==> src/rtl/magnitude_compare_serial_pkg.sv <==
// Shared types for the serial magnitude comparator: FSM states, compare result
// encoding and its decode to one-hot {gt, eq, lt} flags.
package cmp_pkg;

  typedef enum logic [1:0] {
    IDLE,
    BUSY,
    DONE
  } state_e;

  typedef enum logic [1:0] {
    RES_LT,
    RES_EQ,
    RES_GT
  } res_e;

  // Returns {gt, eq, lt}
  function automatic logic [2:0] res_flags(input res_e r);
    case (r)
      RES_GT:  return 3'b100;
      RES_EQ:  return 3'b010;
      default: return 3'b001;
    endcase
  endfunction

endpackage

==> src/rtl/digit_compare.sv <==
// Combinational greater-than / equal of two DIGIT-bit unsigned slices.
module digit_compare #(
  parameter int DIGIT = 2
) (
  input  logic [DIGIT-1:0] a,
  input  logic [DIGIT-1:0] b,
  output logic             gt,
  output logic             eq
);

  assign gt = (a > b);
  assign eq = (a == b);

endmodule

==> src/rtl/magnitude_compare_serial.sv <==
// MSB-first serial magnitude compare, DIGIT bits/cycle with early exit; result
// appears k cycles after accept and is held until out_ready, no new accept until then.
module magnitude_compare_serial
  import cmp_pkg::*;
#(
  parameter int WIDTH = 8,
  parameter int DIGIT = 2
) (
  input  logic                                clk,
  input  logic                                rst,
  input  logic                                in_valid,
  output logic                                in_ready,
  input  logic [WIDTH-1:0]                    a,
  input  logic [WIDTH-1:0]                    b,
  input  logic                                is_signed,
  output logic                                out_valid,
  input  logic                                out_ready,
  output logic                                gt,
  output logic                                eq,
  output logic                                lt,
  output logic [$clog2(WIDTH/DIGIT+1)-1:0]    cycles
);

  localparam int CNT_W = $clog2(WIDTH/DIGIT+1);
  localparam int NDIG  = WIDTH / DIGIT;
  localparam logic [WIDTH-1:0] MSB_MASK = {1'b1, {(WIDTH-1){1'b0}}};

  if (WIDTH < 2 || DIGIT < 1 || DIGIT > WIDTH || (WIDTH % DIGIT) != 0) begin : g_param_check
    $error("magnitude_compare_serial: WIDTH must be >= 2 and a multiple of DIGIT");
  end

  state_e            state_q, state_d;
  logic [WIDTH-1:0]  a_sh_q, a_sh_d;
  logic [WIDTH-1:0]  b_sh_q, b_sh_d;
  logic [CNT_W-1:0]  dcnt_q, dcnt_d;
  logic [CNT_W-1:0]  cyc_q, cyc_d;
  logic              out_valid_q, out_valid_d;
  logic [2:0]        flags_q, flags_d;

  logic              dig_gt, dig_eq;
  res_e              res;
  logic              finish;

  digit_compare #(.DIGIT(DIGIT)) u_digit_compare (
    .a  (a_sh_q[WIDTH-1 -: DIGIT]),
    .b  (b_sh_q[WIDTH-1 -: DIGIT]),
    .gt (dig_gt),
    .eq (dig_eq)
  );

  assign in_ready = (state_q == IDLE) && !rst;

  always_comb begin
    state_d     = state_q;
    a_sh_d      = a_sh_q;
    b_sh_d      = b_sh_q;
    dcnt_d      = dcnt_q;
    cyc_d       = cyc_q;
    out_valid_d = out_valid_q;
    flags_d     = flags_q;
    res         = RES_EQ;
    finish      = 1'b0;

    case (state_q)
      IDLE: begin
        if (in_valid && in_ready) begin
          // Flipping the sign bit maps two's complement onto offset binary,
          // so the digit loop below only ever does an unsigned compare.
          a_sh_d  = is_signed ? (a ^ MSB_MASK) : a;
          b_sh_d  = is_signed ? (b ^ MSB_MASK) : b;
          dcnt_d  = CNT_W'(NDIG);
          cyc_d   = '0;
          state_d = BUSY;
        end
      end
      BUSY: begin
        cyc_d = cyc_q + CNT_W'(1);
        if (dig_gt) begin
          res    = RES_GT;
          finish = 1'b1;
        end else if (!dig_eq) begin
          res    = RES_LT;
          finish = 1'b1;
        end else if (dcnt_q == CNT_W'(1)) begin
          res    = RES_EQ;
          finish = 1'b1;
        end else begin
          a_sh_d = a_sh_q << DIGIT;
          b_sh_d = b_sh_q << DIGIT;
          dcnt_d = dcnt_q - CNT_W'(1);
        end
        if (finish) begin
          state_d     = DONE;
          out_valid_d = 1'b1;
          flags_d     = res_flags(res);
        end
      end
      DONE: begin
        if (out_ready) begin
          state_d     = IDLE;
          out_valid_d = 1'b0;
          flags_d     = 3'b000;
        end
      end
      default: state_d = IDLE;
    endcase
  end

  always_ff @(posedge clk) begin
    if (rst) begin
      state_q     <= IDLE;
      a_sh_q      <= '0;
      b_sh_q      <= '0;
      dcnt_q      <= '0;
      cyc_q       <= '0;
      out_valid_q <= 1'b0;
      flags_q     <= 3'b000;
    end else begin
      state_q     <= state_d;
      a_sh_q      <= a_sh_d;
      b_sh_q      <= b_sh_d;
      dcnt_q      <= dcnt_d;
      cyc_q       <= cyc_d;
      out_valid_q <= out_valid_d;
      flags_q     <= flags_d;
    end
  end

  assign out_valid = out_valid_q;
  assign gt        = flags_q[2];
  assign eq        = flags_q[1];
  assign lt        = flags_q[0];
  assign cycles    = cyc_q;

endmodule

==> config.mk <==
export PLATFORM = asap7
export DESIGN_NAME = magnitude_compare_serial
export DESIGN_NICKNAME = d
export VERILOG_FILES = /design/src/rtl/magnitude_compare_serial_pkg.sv /design/src/rtl/digit_compare.sv /design/src/rtl/magnitude_compare_serial.sv
export SDC_FILE = /design/constraint.sdc
export NUM_CORES = 1
export LEC_CHECK = 0
export BUFFER_PORTS_ARGS = -buffer_cell BUFx3_ASAP7_75t_R
export CORE_ASPECT_RATIO = 1.2
export CORE_MARGIN = 2
export CORE_UTILIZATION = 28
export CORNER = TC
export CTS_CLUSTER_DIAMETER = 50
export DETAILED_ROUTE_END_ITERATION = 10
export GPL_ROUTABILITY_DRIVEN = 0
export HOLD_SLACK_MARGIN = 5.0
export PLACE_DENSITY = 0.44
export SLEW_MARGIN = 0
export SYNTH_ARGS = -nofsm -noshare
export SYNTH_HDL_FRONTEND = slang
export SYNTH_SLANG_ARGS = --single-unit
==> constraint.sdc <==
# times in ps, capacitances in fF
create_clock -name clk -period 520 [get_ports clk]
set_input_delay 156 -clock clk [delete_from_list [all_inputs] [get_ports clk]]
set_output_delay 156 -clock clk [all_outputs]
set_load 1 [all_outputs]
==> asap7_excerpts/config.mk <==
# Excerpt of asap7/config.mk
# The design's config.mk overrides what is set with ?=.
export DONT_USE_CELLS          = *x1p*_ASAP7* *xp*_ASAP7*
export DONT_USE_CELLS          += SDF* ICG*
export PLACE_DENSITY ?= 0.60
export MIN_ROUTING_LAYER       ?= M2
export MIN_CLK_ROUTING_LAYER   ?= M4
export MAX_ROUTING_LAYER       ?= M7
==> asap7_excerpts/tech.lef <==
# Excerpt of asap7/lef/asap7_tech_1x_201209.lef
LAYER M2
  TYPE ROUTING ;
  DIRECTION HORIZONTAL ;
  WIDTH 0.018 ;
  PITCH 0.045 0.036 ;
END M2
LAYER M3
  TYPE ROUTING ;
  DIRECTION VERTICAL ;
  PITCH 0.036 ;
  WIDTH 0.018 ;
END M3
LAYER M4
  TYPE ROUTING ;
  DIRECTION HORIZONTAL ;
  PITCH 0.048 ;
  WIDTH 0.024 ;
END M4
LAYER M5
  TYPE ROUTING ;
  DIRECTION VERTICAL ;
  PITCH 0.048 ;
  WIDTH 0.024 ;
END M5
LAYER M6
  TYPE ROUTING ;
  DIRECTION HORIZONTAL ;
  PITCH 0.064 ;
  WIDTH 0.032 ;
END M6
LAYER M7
  TYPE ROUTING ;
  DIRECTION VERTICAL ;
  PITCH 0.064 ;
  WIDTH 0.032 ;
  TYPE ROUTING ;
  DIRECTION VERTICAL ;
END M7
# Excerpt of asap7/lef/asap7sc7p5t_28_R_1x_220121a.lef
SITE asap7sc7p5t
  CLASS CORE ;
  SIZE 0.054 BY 0.270 ;
END asap7sc7p5t
==> asap7_excerpts/setRC.tcl <==
# Excerpt of asap7/setRC.tcl
# Resistance in kohm and capacitance in fF, per um of wire. Final timing uses extracted values instead.
set_layer_rc -layer M2 -resistance 4.62311E-02 -capacitance 1.84542E-01
set_layer_rc -layer M3 -resistance 3.63251E-02 -capacitance 1.53955E-01
set_layer_rc -layer M4 -resistance 2.03083E-02 -capacitance 1.89434E-01
set_layer_rc -layer M5 -resistance 1.93005E-02 -capacitance 1.71593E-01
set_layer_rc -layer M6 -resistance 1.18619E-02 -capacitance 1.76146E-01
set_layer_rc -layer M7 -resistance 1.25311E-02 -capacitance 1.47030E-01
set_wire_rc -signal -resistance 3.23151E-02 -capacitance 1.73323E-01
set_wire_rc -clock -resistance 5.13971E-02 -capacitance 1.44549E-01
==> asap7_excerpts/cells.lib <==
/* Parts of the Liberty data used for synthesis and timing (excerpt, values as in the source).
   Cells: for some kinds of gate, the type with the most total area after synthesis of run 1. Some
   cells of the worst setup path after synthesis of run 1 are included. Some of that path's arcs
   have their delay table, in full. The other tables are samples, cut to their first index points.
   Units and nominal conditions, the same in each file, are given once. Other cells, attributes and
   tables are omitted. */
/* asap7/lib/NLDM/asap7sc7p5t_AO_RVT_TT_nldm_211120.lib.gz */
library (asap7sc7p5t_AO_RVT_TT_nldm_211120) {
  delay_model : table_lookup;
  capacitive_load_unit (1,ff);
  leakage_power_unit : "1pW";
  time_unit : "1ps";
  voltage_unit : "1V";
  nom_temperature : 25;
  nom_voltage : 0.7;
  operating_conditions (PVT_0P7V_25C) {
    process : 1;
    temperature : 25;
    voltage : 0.7;
  }
  cell (AOI211x1_ASAP7_75t_R) {
    area : 0.17496;
    leakage_power () {
      value : 89.8689;
    }
    pin (Y) {
      direction : output;
      function : "(!A1 * !B * !C) + (!A2 * !B * !C)";
    }
    pin (A1) {
      direction : input;
      capacitance : 0.821352;
    }
    pin (A2) {
      direction : input;
      capacitance : 0.905058;
    }
    pin (B) {
      direction : input;
      capacitance : 0.880672;
    }
    pin (C) {
      direction : input;
      capacitance : 0.96419;
    }
  }
}
/* asap7/lib/NLDM/asap7sc7p5t_INVBUF_RVT_TT_nldm_220122.lib.gz */
library (asap7sc7p5t_INVBUF_RVT_TT_nldm_211120) {
  lu_table_template (delay_template_7x7_x1) {
    variable_1 : input_net_transition;
    variable_2 : total_output_net_capacitance;
  }
  cell (BUFx2_ASAP7_75t_R) {
    area : 0.0729;
    pin (Y) {
      direction : output;
      function : "A";
      timing () {
        related_pin : "A";
        timing_sense : positive_unate;
        timing_type : combinational;
        cell_rise (delay_template_7x7_x1) {
          index_1 ("5, 10, 20, 40, 80, 160, 320");
          index_2 ("1.44, 2.88, 5.76, 11.52, 23.04, 46.08, 92.16");
          values ( \
            "17.1391, 20.4947, 26.5415, 38.1179, 60.9729, 106.576, 197.685", \
            "18.9382, 22.2233, 28.3809, 39.8884, 62.7182, 108.327, 199.436", \
            "22.2077, 25.515, 31.5351, 43.0399, 65.9169, 111.526, 202.637", \
            "27.6291, 31.04, 37.1229, 48.6769, 71.4952, 117.088, 208.215", \
            "34.9755, 38.488, 44.615, 56.2311, 79.1033, 124.755, 215.846", \
            "44.65, 48.4698, 54.6971, 66.3408, 89.2373, 135.164, 226.117", \
            "56.8816, 61.3067, 67.9985, 79.7046, 102.412, 148.057, 239.265" \
          );
        }
      }
    }
    pin (A) {
      direction : input;
      capacitance : 0.534279;
    }
  }
}
/* asap7/lib/NLDM/asap7sc7p5t_OA_RVT_TT_nldm_211120.lib.gz */
library (asap7sc7p5t_OA_RVT_TT_nldm_211120) {
  cell (OA211x2_ASAP7_75t_R) {
    area : 0.11664;
    leakage_power () {
      value : 158.446;
    }
    pin (Y) {
      direction : output;
      function : "(A1 * B * C) + (A2 * B * C)";
    }
    pin (A1) {
      direction : input;
      capacitance : 0.488092;
    }
    pin (A2) {
      direction : input;
      capacitance : 0.516908;
    }
    pin (B) {
      direction : input;
      capacitance : 0.393812;
    }
    pin (C) {
      direction : input;
      capacitance : 0.404454;
    }
  }
}
/* asap7/lib/NLDM/asap7sc7p5t_SEQ_RVT_TT_nldm_220123.lib */
library (asap7sc7p5t_SEQ_RVT_TT_nldm_220123) {
  power_lut_template (passive_power_template_7x1) {
    variable_1 : input_transition_time;
  }
  cell (DFFHQNx1_ASAP7_75t_R) {
    area : 0.2916;
    leakage_power () {
      value : 229.737;
    }
    pin (QN) {
      direction : output;
      function : "IQN";
    }
    pin (CLK) {
      direction : input;
      capacitance : 0.474736;
      internal_power () {
        when : "(!D * !QN)";
        fall_power (passive_power_template_7x1) {
          index_1 ("5, 10, 20");
          values ( \
            "0.573837, 0.570405, 0.564506" \
          );
        }
      }
    }
    pin (D) {
      direction : input;
      capacitance : 0.558822;
    }
    ff (IQN,IQNN) {
      clocked_on : "CLK";
      next_state : "!D";
    }
  }
}
/* asap7/lib/NLDM/asap7sc7p5t_SIMPLE_RVT_TT_nldm_211120.lib.gz */
library (asap7sc7p5t_SIMPLE_RVT_TT_nldm_211120) {
  lu_table_template (delay_template_7x7_x1) {
    variable_1 : input_net_transition;
    variable_2 : total_output_net_capacitance;
  }
  cell (AND3x1_ASAP7_75t_R) {
    area : 0.08748;
    pin (Y) {
      direction : output;
      function : "(A * B * C)";
      timing () {
        related_pin : "C";
        timing_sense : positive_unate;
        timing_type : combinational;
        cell_rise (delay_template_7x7_x1) {
          index_1 ("5, 10, 20, 40, 80, 160, 320");
          index_2 ("0.72, 1.44, 2.88, 5.76, 11.52, 23.04, 46.08");
          values ( \
            "23.3016, 27.0503, 33.5195, 45.324, 68.1895, 113.614, 204.341", \
            "24.2844, 28.0267, 34.4878, 46.3021, 69.1707, 114.61, 205.326", \
            "26.0358, 29.7683, 36.2138, 48.0218, 70.8849, 116.319, 207.043", \
            "28.9377, 32.7618, 39.3041, 51.1692, 74.0579, 119.489, 210.214", \
            "33.3822, 37.2865, 43.9505, 56.0574, 79.0223, 124.483, 215.224", \
            "39.6781, 43.7865, 50.6245, 62.7533, 85.8418, 131.498, 222.377", \
            "48.1156, 52.6303, 59.9047, 72.4038, 95.6326, 141.312, 232.267" \
          );
        }
      }
    }
    pin (A) {
      direction : input;
      capacitance : 0.589755;
    }
    pin (B) {
      direction : input;
      capacitance : 0.553015;
    }
    pin (C) {
      direction : input;
      capacitance : 0.55229;
    }
  }
  cell (NAND2x1_ASAP7_75t_R) {
    area : 0.08748;
    leakage_power () {
      value : 91.2355;
    }
    pin (Y) {
      direction : output;
      function : "(!A) + (!B)";
    }
    pin (A) {
      direction : input;
      capacitance : 0.990183;
    }
    pin (B) {
      direction : input;
      capacitance : 0.990331;
    }
  }
}
Word level (Yosys, flattened, before mapping):

Cells that the tools add are included.

* output and inout port bits: 8
* logic and storage cells: 71
* register bits after elaboration: 28

* add/sub/neg operators: 2
* equality and inequality tests: 12
* reduce and logical (&&, ||, !) cells: 10
* muxes and demuxes: 37
* bitwise logic cells: 2
* $lt $le $gt $ge: 1

Operator list (count)
* 8-bit two-way mux: 10
* 8-bit case mux with 2 select lines: 2
* 3-bit case mux with 2 select lines: 4
* 3-bit two-way mux: 7
* 2-bit two-way mux: 5
* 2-bit inequality test (second input constant): 5
* 1-bit two-way mux: 7
* 2-bit case mux with 3 select lines: 1
* 3-bit AND reduction: 2
* 5-bit AND reduction: 1
* 2-bit by 1-bit equality test with 1-bit output (second input constant): 2
* 2-bit equality test (second input constant): 2
* 2-bit nonzero test: 2
* 3-bit by 1-bit adder with 3-bit output (second input constant): 1
* 3-bit by 1-bit equality test with 1-bit output (second input constant): 1
* 3-bit by 1-bit subtractor with 3-bit output (second input constant): 1
* 2-bit equality test: 1
* 2-bit > comparator: 1
* 1-bit logical AND: 2
* 2-bit logical NOT: 1
* 2-bit by 1-bit inequality test with 1-bit output (second input constant): 1
* 1-bit NOT: 2
* 1-bit case mux with 2 select lines: 1
* 2-bit AND reduction: 1
* 1-bit logical NOT: 1

Depth between registers and ports, before layout:

Gate-level depths: netlist of run 1.

* word-level depth: 8
* depth in mapped cells: 6

Hierarchy:

A second synthesis of run 1 with hierarchy kept.

* cells, all modules: 166
* area total of the unflattened synthesis: 21.826 µm²

By module, submodules not included
* magnitude_compare_serial: sequential area each 8.165 µm², cells each 159, times used 1, area an instance 20.981 µm²
* digit_compare: sequential area each 0.000 µm², cells each 7, times used 1, area an instance 0.846 µm²

Least setup slack after synthesis of run 1:

OpenSTA, ideal clock, no wires.

* path type: input-to-output
* start point: input port rst
* end point: output port in_ready
* cell stages on the path: 3
* path buffers: 1
* setup slack: 133.3 ps
* arrival: 230.7 ps
* cell sequence: INVx1 > BUFx2 > AND3x1

* word-level cells in the longest chain between the ends: 2

Ends and longest elaborated chain
* start: declaration: RTL line magnitude_compare_serial.sv:10 `input logic rst,`
* 1-bit logical NOT: RTL line magnitude_compare_serial.sv:51 `assign in_ready = (state_q == IDLE) && !rst;`
* 1-bit logical AND: RTL line magnitude_compare_serial.sv:51
* end: declaration: RTL line magnitude_compare_serial.sv:12 `output logic in_ready,`

Every way passes these cells.

Worst setup path after layout of run 1:

Ends and elaborated chain as after synthesis.

The excerpt's cells in the synthesized netlist of run 1:

Cells by type
* DFFHQNx1: count 28, area 8.165 µm²
* OA211x2: count 15, area 1.750 µm²
* AOI211x1: count 9, area 1.575 µm²
* NAND2x1: count 17, area 1.487 µm²
* AND3x1: count 5, area 0.437 µm²
* BUFx2: count 5, area 0.364 µm²
* types not in the excerpt (22): count 77, area 7.130 µm²
* total: count 156, area 20.908 µm²

Worst setup path after synthesis of run 1, arc by arc:

OpenSTA, ideal clock, no wires.

* path type: input-to-output
* arrival at the input port: 156.0 ps

Arc by arc
* INVx1: arc A->Y, edge in and out fall->rise, input slew 0.0 ps, fanout 6, load 3.04 fF, arc delay 14.5 ps
* BUFx2: arc A->Y, edge in and out rise->rise, input slew 28.7 ps, fanout 10, load 4.83 fF, arc delay 32.0 ps
* AND3x1: arc C->Y, edge in and out rise->rise, input slew 25.2 ps, fanout 1, load 1.00 fF, arc delay 28.3 ps

* arrival: 230.7 ps
* data required time: 364.0 ps
* setup slack: 133.3 ps

==> results of run 1 <==
==> layout make-up <==
cell class              instances  area, um^2  area share (%)
multi-input cells             102        11.2            44.8
flip-flops and latches         28        8.16            32.6
repair buffers                 29        2.54            10.1
well taps                      68        1.98            7.92
inverters                      18       0.802            3.20
clock buffers                   4       0.335            1.34
==> cell families after synthesis <==
group,count (synthesis),synth area share (%)
compound gates,46,27.3
xor+xnor,4,3.21
fa+ha+maj,1,0.628
buf+inv,26,7.25
flops,28,39.1
simple gates,51,22.6
==> state kept, by name (all words and copies together), names as in the netlist <==
name	cells
out_valid	1
flags_q	3
a_sh_q	8
b_sh_q	8
dcnt_q	3
state_q	2
cycles	3
==> synthesized netlist by cell type <==
cell type,count
AND2x2,6
AND3x1,5
AND4x2,2
AO21x1,3
AO21x2,1
AO32x1,4
AO33x2,1
AOI211x1,9
AOI21x1,3
BUFx2,5
BUFx3,1
BUFx4f,1
BUFx6f,1
DFFHQNx1,28
INVx1,17
INVx2,1
MAJx2,1
NAND2x1,17
NAND3x1,1
NOR2x1,5
OA211x2,15
OA21x2,8
OAI21x1,2
OR2x2,1
OR3x1,5
OR4x1,9
XNOR2x1,2
XNOR2x2,2
==> routing by layer <==
layer,track usage [%],part of all wire [%],up-vias
M1,-,-,603
M3,6.37,47,58
M4,1.72,10,16
M5,1.45,5.2,0
M2,6.98,38,778
M7,0,0,-
M6,0,0,0
==> power groups by stage <==
| stage | combinational, uW | clock [uW] | sequential, uW |
|---|---|---|---|
| after detailed placement | 40.2 | 0 | 82.6 |
| after CTS | 40.3 | 29.7 | 79.6 |
| final | 39.7 | 28.9 | 79.5 |
| after global placement | 40.0 | 0 | 82.6 |
| after floorplan | 33.9 | 0 | 81.4 |
| after global routing | 42.3 | 31.4 | 80.1 |
==> worst reg2reg max path, stage by stage (launching register included) <==
cell	delay, ps
DFFHQNx1	85
INVx2	25
NAND2x1	86
NAND2x1	24
OA211x2	45
AOI211x1	16
==> stage by stage <==
step                      instances  instance area (um^2)
final                           249                  25.0
after global routing            249                  25.0
after CTS                       249                  25.0
after detailed placement        245                  24.7
after global placement          245                  24.7
after floorplan                 156                  20.9
==> final timing paths <==
kind	from	end	slack [ps]
worst max-delay path	rst	in_ready	104
worst min-delay path	b_sh_q[3]	b_sh_q[3]	57
worst max register to register	state_q[0]	a_sh_q[4]	225
worst min register to register	b_sh_q[3]	b_sh_q[3]	57
==> run metrics, run 1 <==
Longest Clk Path Bufs 2; Area contributors post-synth DFFHQNx1 39%, OA211x2 8.4%, AOI211x1 7.5%; # Max-Cap Violations 0; crit-path cells BUFx3 > INVx1 > AND3x1 > BUFx3; Hold Buf Count CTS 0; critical path depth in cells 4; DR pass1 iterations 3; Synth top area share 39.1%; Syn Area/Cell approximately 0.13 um^2; pre-CTS WS approximately 99 ps; cts bufs inserted 3; Filler Cell Count 380; Cells after Synth about 160; Setup TNS 0 ps; hold slack between 50 and 60 ps; Area Overhead vs Synth 19.8%; Most common cell on crit path BUFx3; Port Buffers 28; cell family with most CP delay buffers and inverters; data required time at the worst endpoint between 300 and 400 ps; Int Power about 100 uW; chip width approximately 12 um; Crit path largest cell delay between 30 and 40 ps; post-synth cell types 28; Switching Fraction a little under a third; DRT Wirelength around 430 um; Core Box Area ~72 um^2; Tightest Pin Transition roughly 180 ps; diode count 0; Die Span Y approximately 13 um; top-level port count 29; worst setup margin ~100 ps; unrepaired setup endpoints after global routing false; # resized after CTS 0; Critical Path AT roughly 260 ps; total clock sinks 28; Post-Syn Area roughly 21 um^2; commonest non-fill, non-tap cell in the layout BUFx3; Worst path slowest cell BUFx3; min cycle time layout 416 ps; outcome finished, final reports clean; Setup crit start kind input pin; Worst-path clk slew around 48 ps; crit path buf inv count 3; commonest non-fill, non-tap cells in the layout 29 x BUFx3, 28 x DFFHQNx1, 17 x INVx1, 17 x NAND2x1, 15 x OA211x2; P_sw between 40 and 50 uW; layout cell share with drive strength beyond 1 39.2%; DRT M2 WL ~160 um; maximum number of pins on one net before global-route repair 23; GR Overflow Total 0; area leader, netlist DFFHQNx1; #FFs+latches synth 28; Routed WL per cell about 1.7 um; CTS tree built; post-synthesis net count about 180; sequential fraction of the synthesis area between 30 and 40%; Worst Skew roughly 5.2 ps; DIE AREA roughly 160 um^2; Rows 34; final hold violation count 0; Iter 0 DRT Violations 29; Clock Latency Late Sink 53 ps; CP max FO 21; Initial Util between 20% and 30%; GRT Total Usage around 3.4%; M4 wire len between 40 and 50 um; Root Driver BUFx2; routed wl M3 ~200 um; worst hold-check path type flop to flop; DRC 0; total power ~150 uW; Final ANT Viol Nets 0; total vias in the final route ~1.5k; crit share post-route between 70 and 80%; final core occ 34.8%; path depth of the worst reg2reg path 5; Final HPWL DP approximately 340 um; Max VDD drop about 1.2 mV; FMAX around 2400 MHz; worst rel slew slack a little over two fifths; number of global-route vias before repair 1412; Pleak about 0.021 uW; sequential power share around 54%; Hold Path Cell Cnt 1; synth warn 1; Clock power frac 19.5%; first-pass GRT wire length approximately 700 um; Setup CP Type input pin to output pin; Critical Path End Type output pin; H-tree Lvls 1; Post-CTS Setup Inserts 0; average vias per placed instance between 5 and 6; pins over their slew limit 0; final setup violation count 0; Power Dens Cells 5910 nW/um^2; Logic pwr share between 20% and 30%; Post-layout nets 203
Note: power is estimated with default switching activity, not from simulation.
==> inputs of run 2 (changes only) <==
- clock period: 520 -> 420 ps (I/O delays scaled with it)
==> run 2 against run 1 <==
Sequential share of layout area fell by 0.11 points. Final area rose by 0.35%. Wire length rose by 4.9%. Critical path depth did not move. Clock-buffer cell count did not move.
==> run metrics, run 2 (synthesis gave the netlist of run 1 again) <==
path depth of the worst reg2reg path 5 (unchanged); FMAX approximately 3000 MHz; number of global-route vias before repair 1499 (+6.2%); worst rel slew slack 43.8% (+0.44 points); DIE AREA 160 um^2 (unchanged); Pleak 0.0208 uW (+0.49%); Tightest Pin Transition 180 ps (-1.40 ps); FF-to-FF End a_sh_q[5]; CP max FO 4 (-81%); layout cell share with drive strength beyond 1 39.6% (+0.33 points); pins over their slew limit 0 (unchanged); maximum number of pins on one net before global-route repair 23 (unchanged); Switching Fraction 31.0% (+0.31 points); Power Dens Cells 7340 nW/um^2 (+24%); Post-layout nets 204 (+0.49%); placed inst area 24.8 um^2 (+0.35%); Hold Buf Count CTS 0 (unchanged); hold slack 57.0 ps (+0.463 ps); crit share post-route 78.2%; worst setup margin 91.8 ps (-12.7 ps); crit path buf inv count 3 (unchanged); commonest non-fill, non-tap cells in the layout 30 x BUFx3, 28 x DFFHQNx1, 17 x INVx1, 17 x NAND2x1, 15 x OA211x2; chip width 11.9 um (unchanged); Worst path slowest cell AND3x1; worst hold path startpoint b_sh_q[3]; Most common cell on crit path BUFx3; Worst Skew 5.52 ps (+0.285 ps); final setup violation count 0 (unchanged); Non-Filler Instances 250 (+0.40%); Critical Path End Type output pin; Port Buffers 28 (unchanged); data required time at the worst endpoint 294 ps (-70 ps); first-pass GRT wire length 718 um (+4.1%); GR Overflow Total 0 (unchanged); worst hold-check path type flop to flop; total vias in the final route 1478 (+1.6%); Hold Path Cell Cnt 1 (unchanged); Iter 0 DRT Violations 44 (+52%); # Max-Cap Violations 0 (unchanged); Setup CP Type input pin to output pin; diode count 0 (unchanged); sequential power share 53.4% (-0.2 points); Worst-path clk slew 50 ps (about the same); Longest Clk Path Bufs 2 (unchanged); Die Span Y 13.5 um (unchanged); cell family with most CP delay buffers and inverters; P_sw 57.2 uW (+26%); Root Driver BUFx2; crit-path cells BUFx3 > INVx1 > AND3x1 > BUFx3; commonest non-fill, non-tap cell in the layout BUFx3; Final HPWL DP 354 um (+4.0%); outcome finished, final reports clean; Final ANT Viol Nets 0 (unchanged); DRC 0 (unchanged); Int Power 127 uW (+24%); Clock power frac 19.6% (about the same); Area Overhead vs Synth 20.2%; Setup crit start kind input pin; Core Box Area 71.9 um^2 (unchanged); pre-CTS WS 87.3 ps (-11.3 ps); reg2reg start state_q[0]; Post-CTS Setup Inserts 0 (unchanged); Max VDD drop 1.59 mV (+29%); GRT Total Usage 3.53% (+0.16 points); unrepaired setup endpoints after global routing false; top-level port count 29 (unchanged); Setup TNS 0 ps (unchanged); DRT Wirelength 448 um (+4.9%); sink of the worst hold path b_sh_q[3]; cts bufs inserted 3 (unchanged); # resized after CTS 0 (unchanged); top flop regs a_sh_q x8, b_sh_q x8; flop2flop setup slack 125 ps (-100 ps); Rows 34 (unchanged); Final Cell Area 25.1 um^2 (+0.35%); Routed WL per cell 1.79 um (+4.5%); final hold violation count 0 (unchanged); H-tree Lvls 1 (unchanged); DR pass1 iterations 4 (+1); Crit path largest cell delay 27 ps (-7 ps); Critical Path AT 202 ps (-57 ps); Initial Util 29.1% (unchanged); average vias per placed instance 5.91 (+1.2%); Placed Cells 246 (+0.41%); Clock Latency Late Sink 53 ps (about the same); CTS tree built; min cycle time layout about 330 ps; Logic pwr share 27.0% (+0.2 points); total clock sinks 28 (unchanged)
-- run 2: power by group through the flow --
stage                     combinational (uW)  sequential, uW  clock [uW]
after floorplan                         42.0             101           0
after global placement                  50.0             102           0
after detailed placement                50.3             102           0
after CTS                               50.4            98.6        37.1
after global routing                    53.1            99.3        39.3
final                                   49.8            98.5        36.2
-- run 2: layer usage --
metal  global-route usage (%)  routed length [um]
M7                          0                   0
M3                       7.22                 221
M2                       6.82                 166
M6                          0                   0
M4                       1.77                  43
M5                       1.35                  16
-- run 2: final cells by class --
type	instances	area, um^2
Fill cell	359	46.7
Multi-Input combinational cell	102	11.2
Sequential cell	28	8.16
Timing Repair Buffer	30	2.62
Tap cell	68	1.98
Inverter	18	0.802
Clock buffer	4	0.335
-- run 2: how the worst max path moves through the flow --
stage | endpoint | slack (ps) | cells past startpoint | start
after floorplan | in_ready | 93 | 3 | rst
after global placement | b_sh_q[7] | 90 | 6 | rst
after detailed placement | b_sh_q[7] | 87 | 6 | rst
after CTS | in_ready | 91 | 4 | rst
after global routing | in_ready | 88 | 4 | rst
final | in_ready | 92 | 4 | rst
-- run 2: stage by stage --
stage	power, uW	util, %
3_5_place_dp	153	34.5
2_1_floorplan	143	-
5_1_grt	192	35.0
6_report	185	35.0
3_3_place_gp	152	34.5
4_1_cts	186	35.0
==> inputs of run 3 (changes only) <==
- ABC_AREA: default -> 1
- clock period: 420 -> 330 ps (I/O delays scaled with it)
==> run 3 against run 2 <==
Sequential cell count unchanged. Critical path depth decreased by 1. Die area increased by 19%. Wire length increased by 17%. Core utilization decreased by 1.4 points. Non-clock buffer count increased by 4. First-iteration DRC count decreased by 73%. Critical path type is now flop to output pin. Critical endpoint unchanged. Largest power group unchanged.
==> run metrics, run 3 <==
placed inst area 31.1 um^2 (+26%); pre-CTS WS 17.6 ps (-69.7 ps); GR Overflow Total 0 (unchanged); commonest non-fill, non-tap cells in the layout 34 x BUFx3, 31 x INVx1, 28 x DFFHQNx1; Die Span Y 14.7 um (+9.3%); Final Cell Area 31.3 um^2 (+25%); prevailing post-synth register cell DFFHQNx1; crit share post-route between 90 and 100%; Post-synth top cells 31 x INVx1, 28 x DFFHQNx1, 24 x AOI21x1; sink of the worst hold path b_sh_q[1]; Pleak 0.0261 uW (+26%); number of global-route vias before repair 1769 (+18%); post-synthesis net count 235 (+33%); Post-layout nets 264 (+29%); Root Driver BUFx2; Synth async-reset ratio 0% (unchanged); CTS tree built; total vias in the final route 1759 (+19%); Setup crit start kind flop; first-pass GRT wire length 872 um (+21%); Syn Area/Cell 0.125 um^2 (-6.4%); Post-Syn Area 26.8 um^2 (+28%); layout cell share with drive strength beyond 1 27.8% (-12 points); chip width 12.9 um (+8.8%); H-tree Lvls 1 (unchanged); #FFs+latches synth 28 (unchanged); Final HPWL DP 396 um (+12%); Cells after Synth 214 (+37%); Power Dens Cells 8450 nW/um^2 (+15%); Worst setup startpoint state_q[1]; Post-CTS Setup Inserts 0 (unchanged); top-count cell post-synth INVx1; unrepaired setup endpoints after global routing false; top-level port count 29 (unchanged); Hold Path Cell Cnt 3 (+2); synth warn 1 (unchanged); GRT Total Usage 3.57% (+0.041 points); min cycle time layout about 310 ps; routed wl M3 240 um (+8.6%); Rows 39 (+15%); Max VDD drop 2.04 mV (+28%); Iter 0 DRT Violations 12 (-73%); # resized after CTS 0 (unchanged); Worst Skew 4.90 ps (-0.624 ps); path depth of the worst reg2reg path 6 (+1); Final ANT Viol Nets 0 (unchanged); Clock Latency Late Sink 53 ps (about the same); sequential fraction of the synthesis area 30.4% (-8.6 points); reg2reg start dcnt_q[0]; final core occ 33.6% (-1.4 points); worst hold-check path type input pin to flop; pins over their slew limit 0 (unchanged); Area contributors post-synth DFFHQNx1 30%, AOI21x1 10%, OAI21x1 8.3%; CP max FO 16 (+12); worst setup margin 19.1 ps (-72.7 ps); diode count 0 (unchanged); post-synth cell types 26 (-7.1%); area leader, netlist DFFHQNx1; commonest non-fill, non-tap cell in the layout BUFx3; DIE AREA 190 um^2 (+19%); Core Box Area 93.3 um^2 (+30%); FMAX between 3000 and 4000 MHz; cts bufs inserted 3 (unchanged); worst rel slew slack 43.3% (-0.45 points); # Max-Cap Violations 0 (unchanged); Port Buffers 28 (unchanged); Setup CP Type flop to output pin; outcome finished, final reports clean; final setup violation count 0 (unchanged); FF-to-FF End a_sh_q[3]; Tightest Pin Transition 181 ps (+1.43 ps); top flop regs a_sh_q x8, b_sh_q x8; maximum number of pins on one net before global-route repair 19 (-17%); DRT M2 WL 223 um (+34%); Routed WL per cell 1.65 um (-8.2%); data required time at the worst endpoint 231 ps (-63 ps); Worst-path clk slew 49 ps (about the same); Synth top area share 30.4% (-8.6 points); Longest Clk Path Bufs 2 (unchanged); DR pass1 iterations 2 (-2); worst hold path startpoint b[1]; flop2flop setup slack 28 ps (-97 ps); DRC 0 (unchanged); Initial Util 28.8% (-0.30 points); average vias per placed instance 5.51 (-6.7%); Critical Path AT 212 ps (+10 ps); Hold Buf Count CTS 0 (unchanged); final hold violation count 0 (unchanged); M4 wire len 48 um (+12%); DRT Wirelength 525 um (+17%); Setup TNS 0 ps (unchanged); Area Overhead vs Synth 16.8%; total clock sinks 28 (unchanged); Critical Path End Type output pin
-- run 3: how the worst max path moves through the flow --
stage / endpoint / cells after the start / slack [ps]
after floorplan: a_sh_q[4] / 9 / 28
after global placement: a_sh_q[4] / 7 / 19
after detailed placement: a_sh_q[5] / 7 / 18
after CTS: in_ready / 3 / 19
after global routing: in_ready / 3 / 11
final: in_ready / 3 / 19
-- run 3: final cells by class --
class / count / area, um^2
Fill cell: 486 / 61.9
Multi-Input combinational cell: 140 / 15.9
Sequential cell: 28 / 8.16
Timing Repair Buffer: 34 / 2.97
Tap cell: 78 / 2.27
Inverter: 36 / 1.82
Clock buffer: 3 / 0.219
-- run 3: critical path, cell delays in order, from the launching register on --
cell and delay [ps]:
DFFHQNx1 68, BUFx3 36, AND3x1 32, BUFx3 19
-- run 3: layer usage --
| layer | vias to the layer above | GRT usage (%) | part of all wire, % |
|---|---|---|---|
| M1 | 753 | - | - |
| M2 | 948 | 7.87 | 42 |
| M3 | 47 | 6.87 | 46 |
| M4 | 11 | 1.83 | 9.1 |
| M5 | 0 | 0.856 | 2.5 |
| M6 | 0 | 0 | 0 |
| M7 | - | 0 | 0 |
-- run 3: cell families after synthesis --
group	Yosys count	share of synthesized area, %
and+or+nand+nor	65	26.9
buffers and inverters	46	10.4
DFF	28	30.4
AOI/OAI and AO/OA	69	28.7
xor gates and xnor gates	6	3.59
-- run 3: report_power, final --
group	switching, uW	leakage (uW)	total [uW]	internal, uW
logic	61.0	0.0197	101	40.4
clock network	31.2	0.000205	40.8	9.60
registers	7.20	0.00625	123	115
total	99.4	0.0261	265	165
-- run 3: per-stage QoR --
stage | hold slack, ps | cells | power [uW]
2_1_floorplan | 62.3 | 214 | 215
3_3_place_gp | 65.2 | 316 | 230
3_5_place_dp | 66.1 | 316 | 230
4_1_cts | 58.9 | 319 | 268
5_1_grt | 59.1 | 319 | 276
6_report | 60.4 | 319 | 265
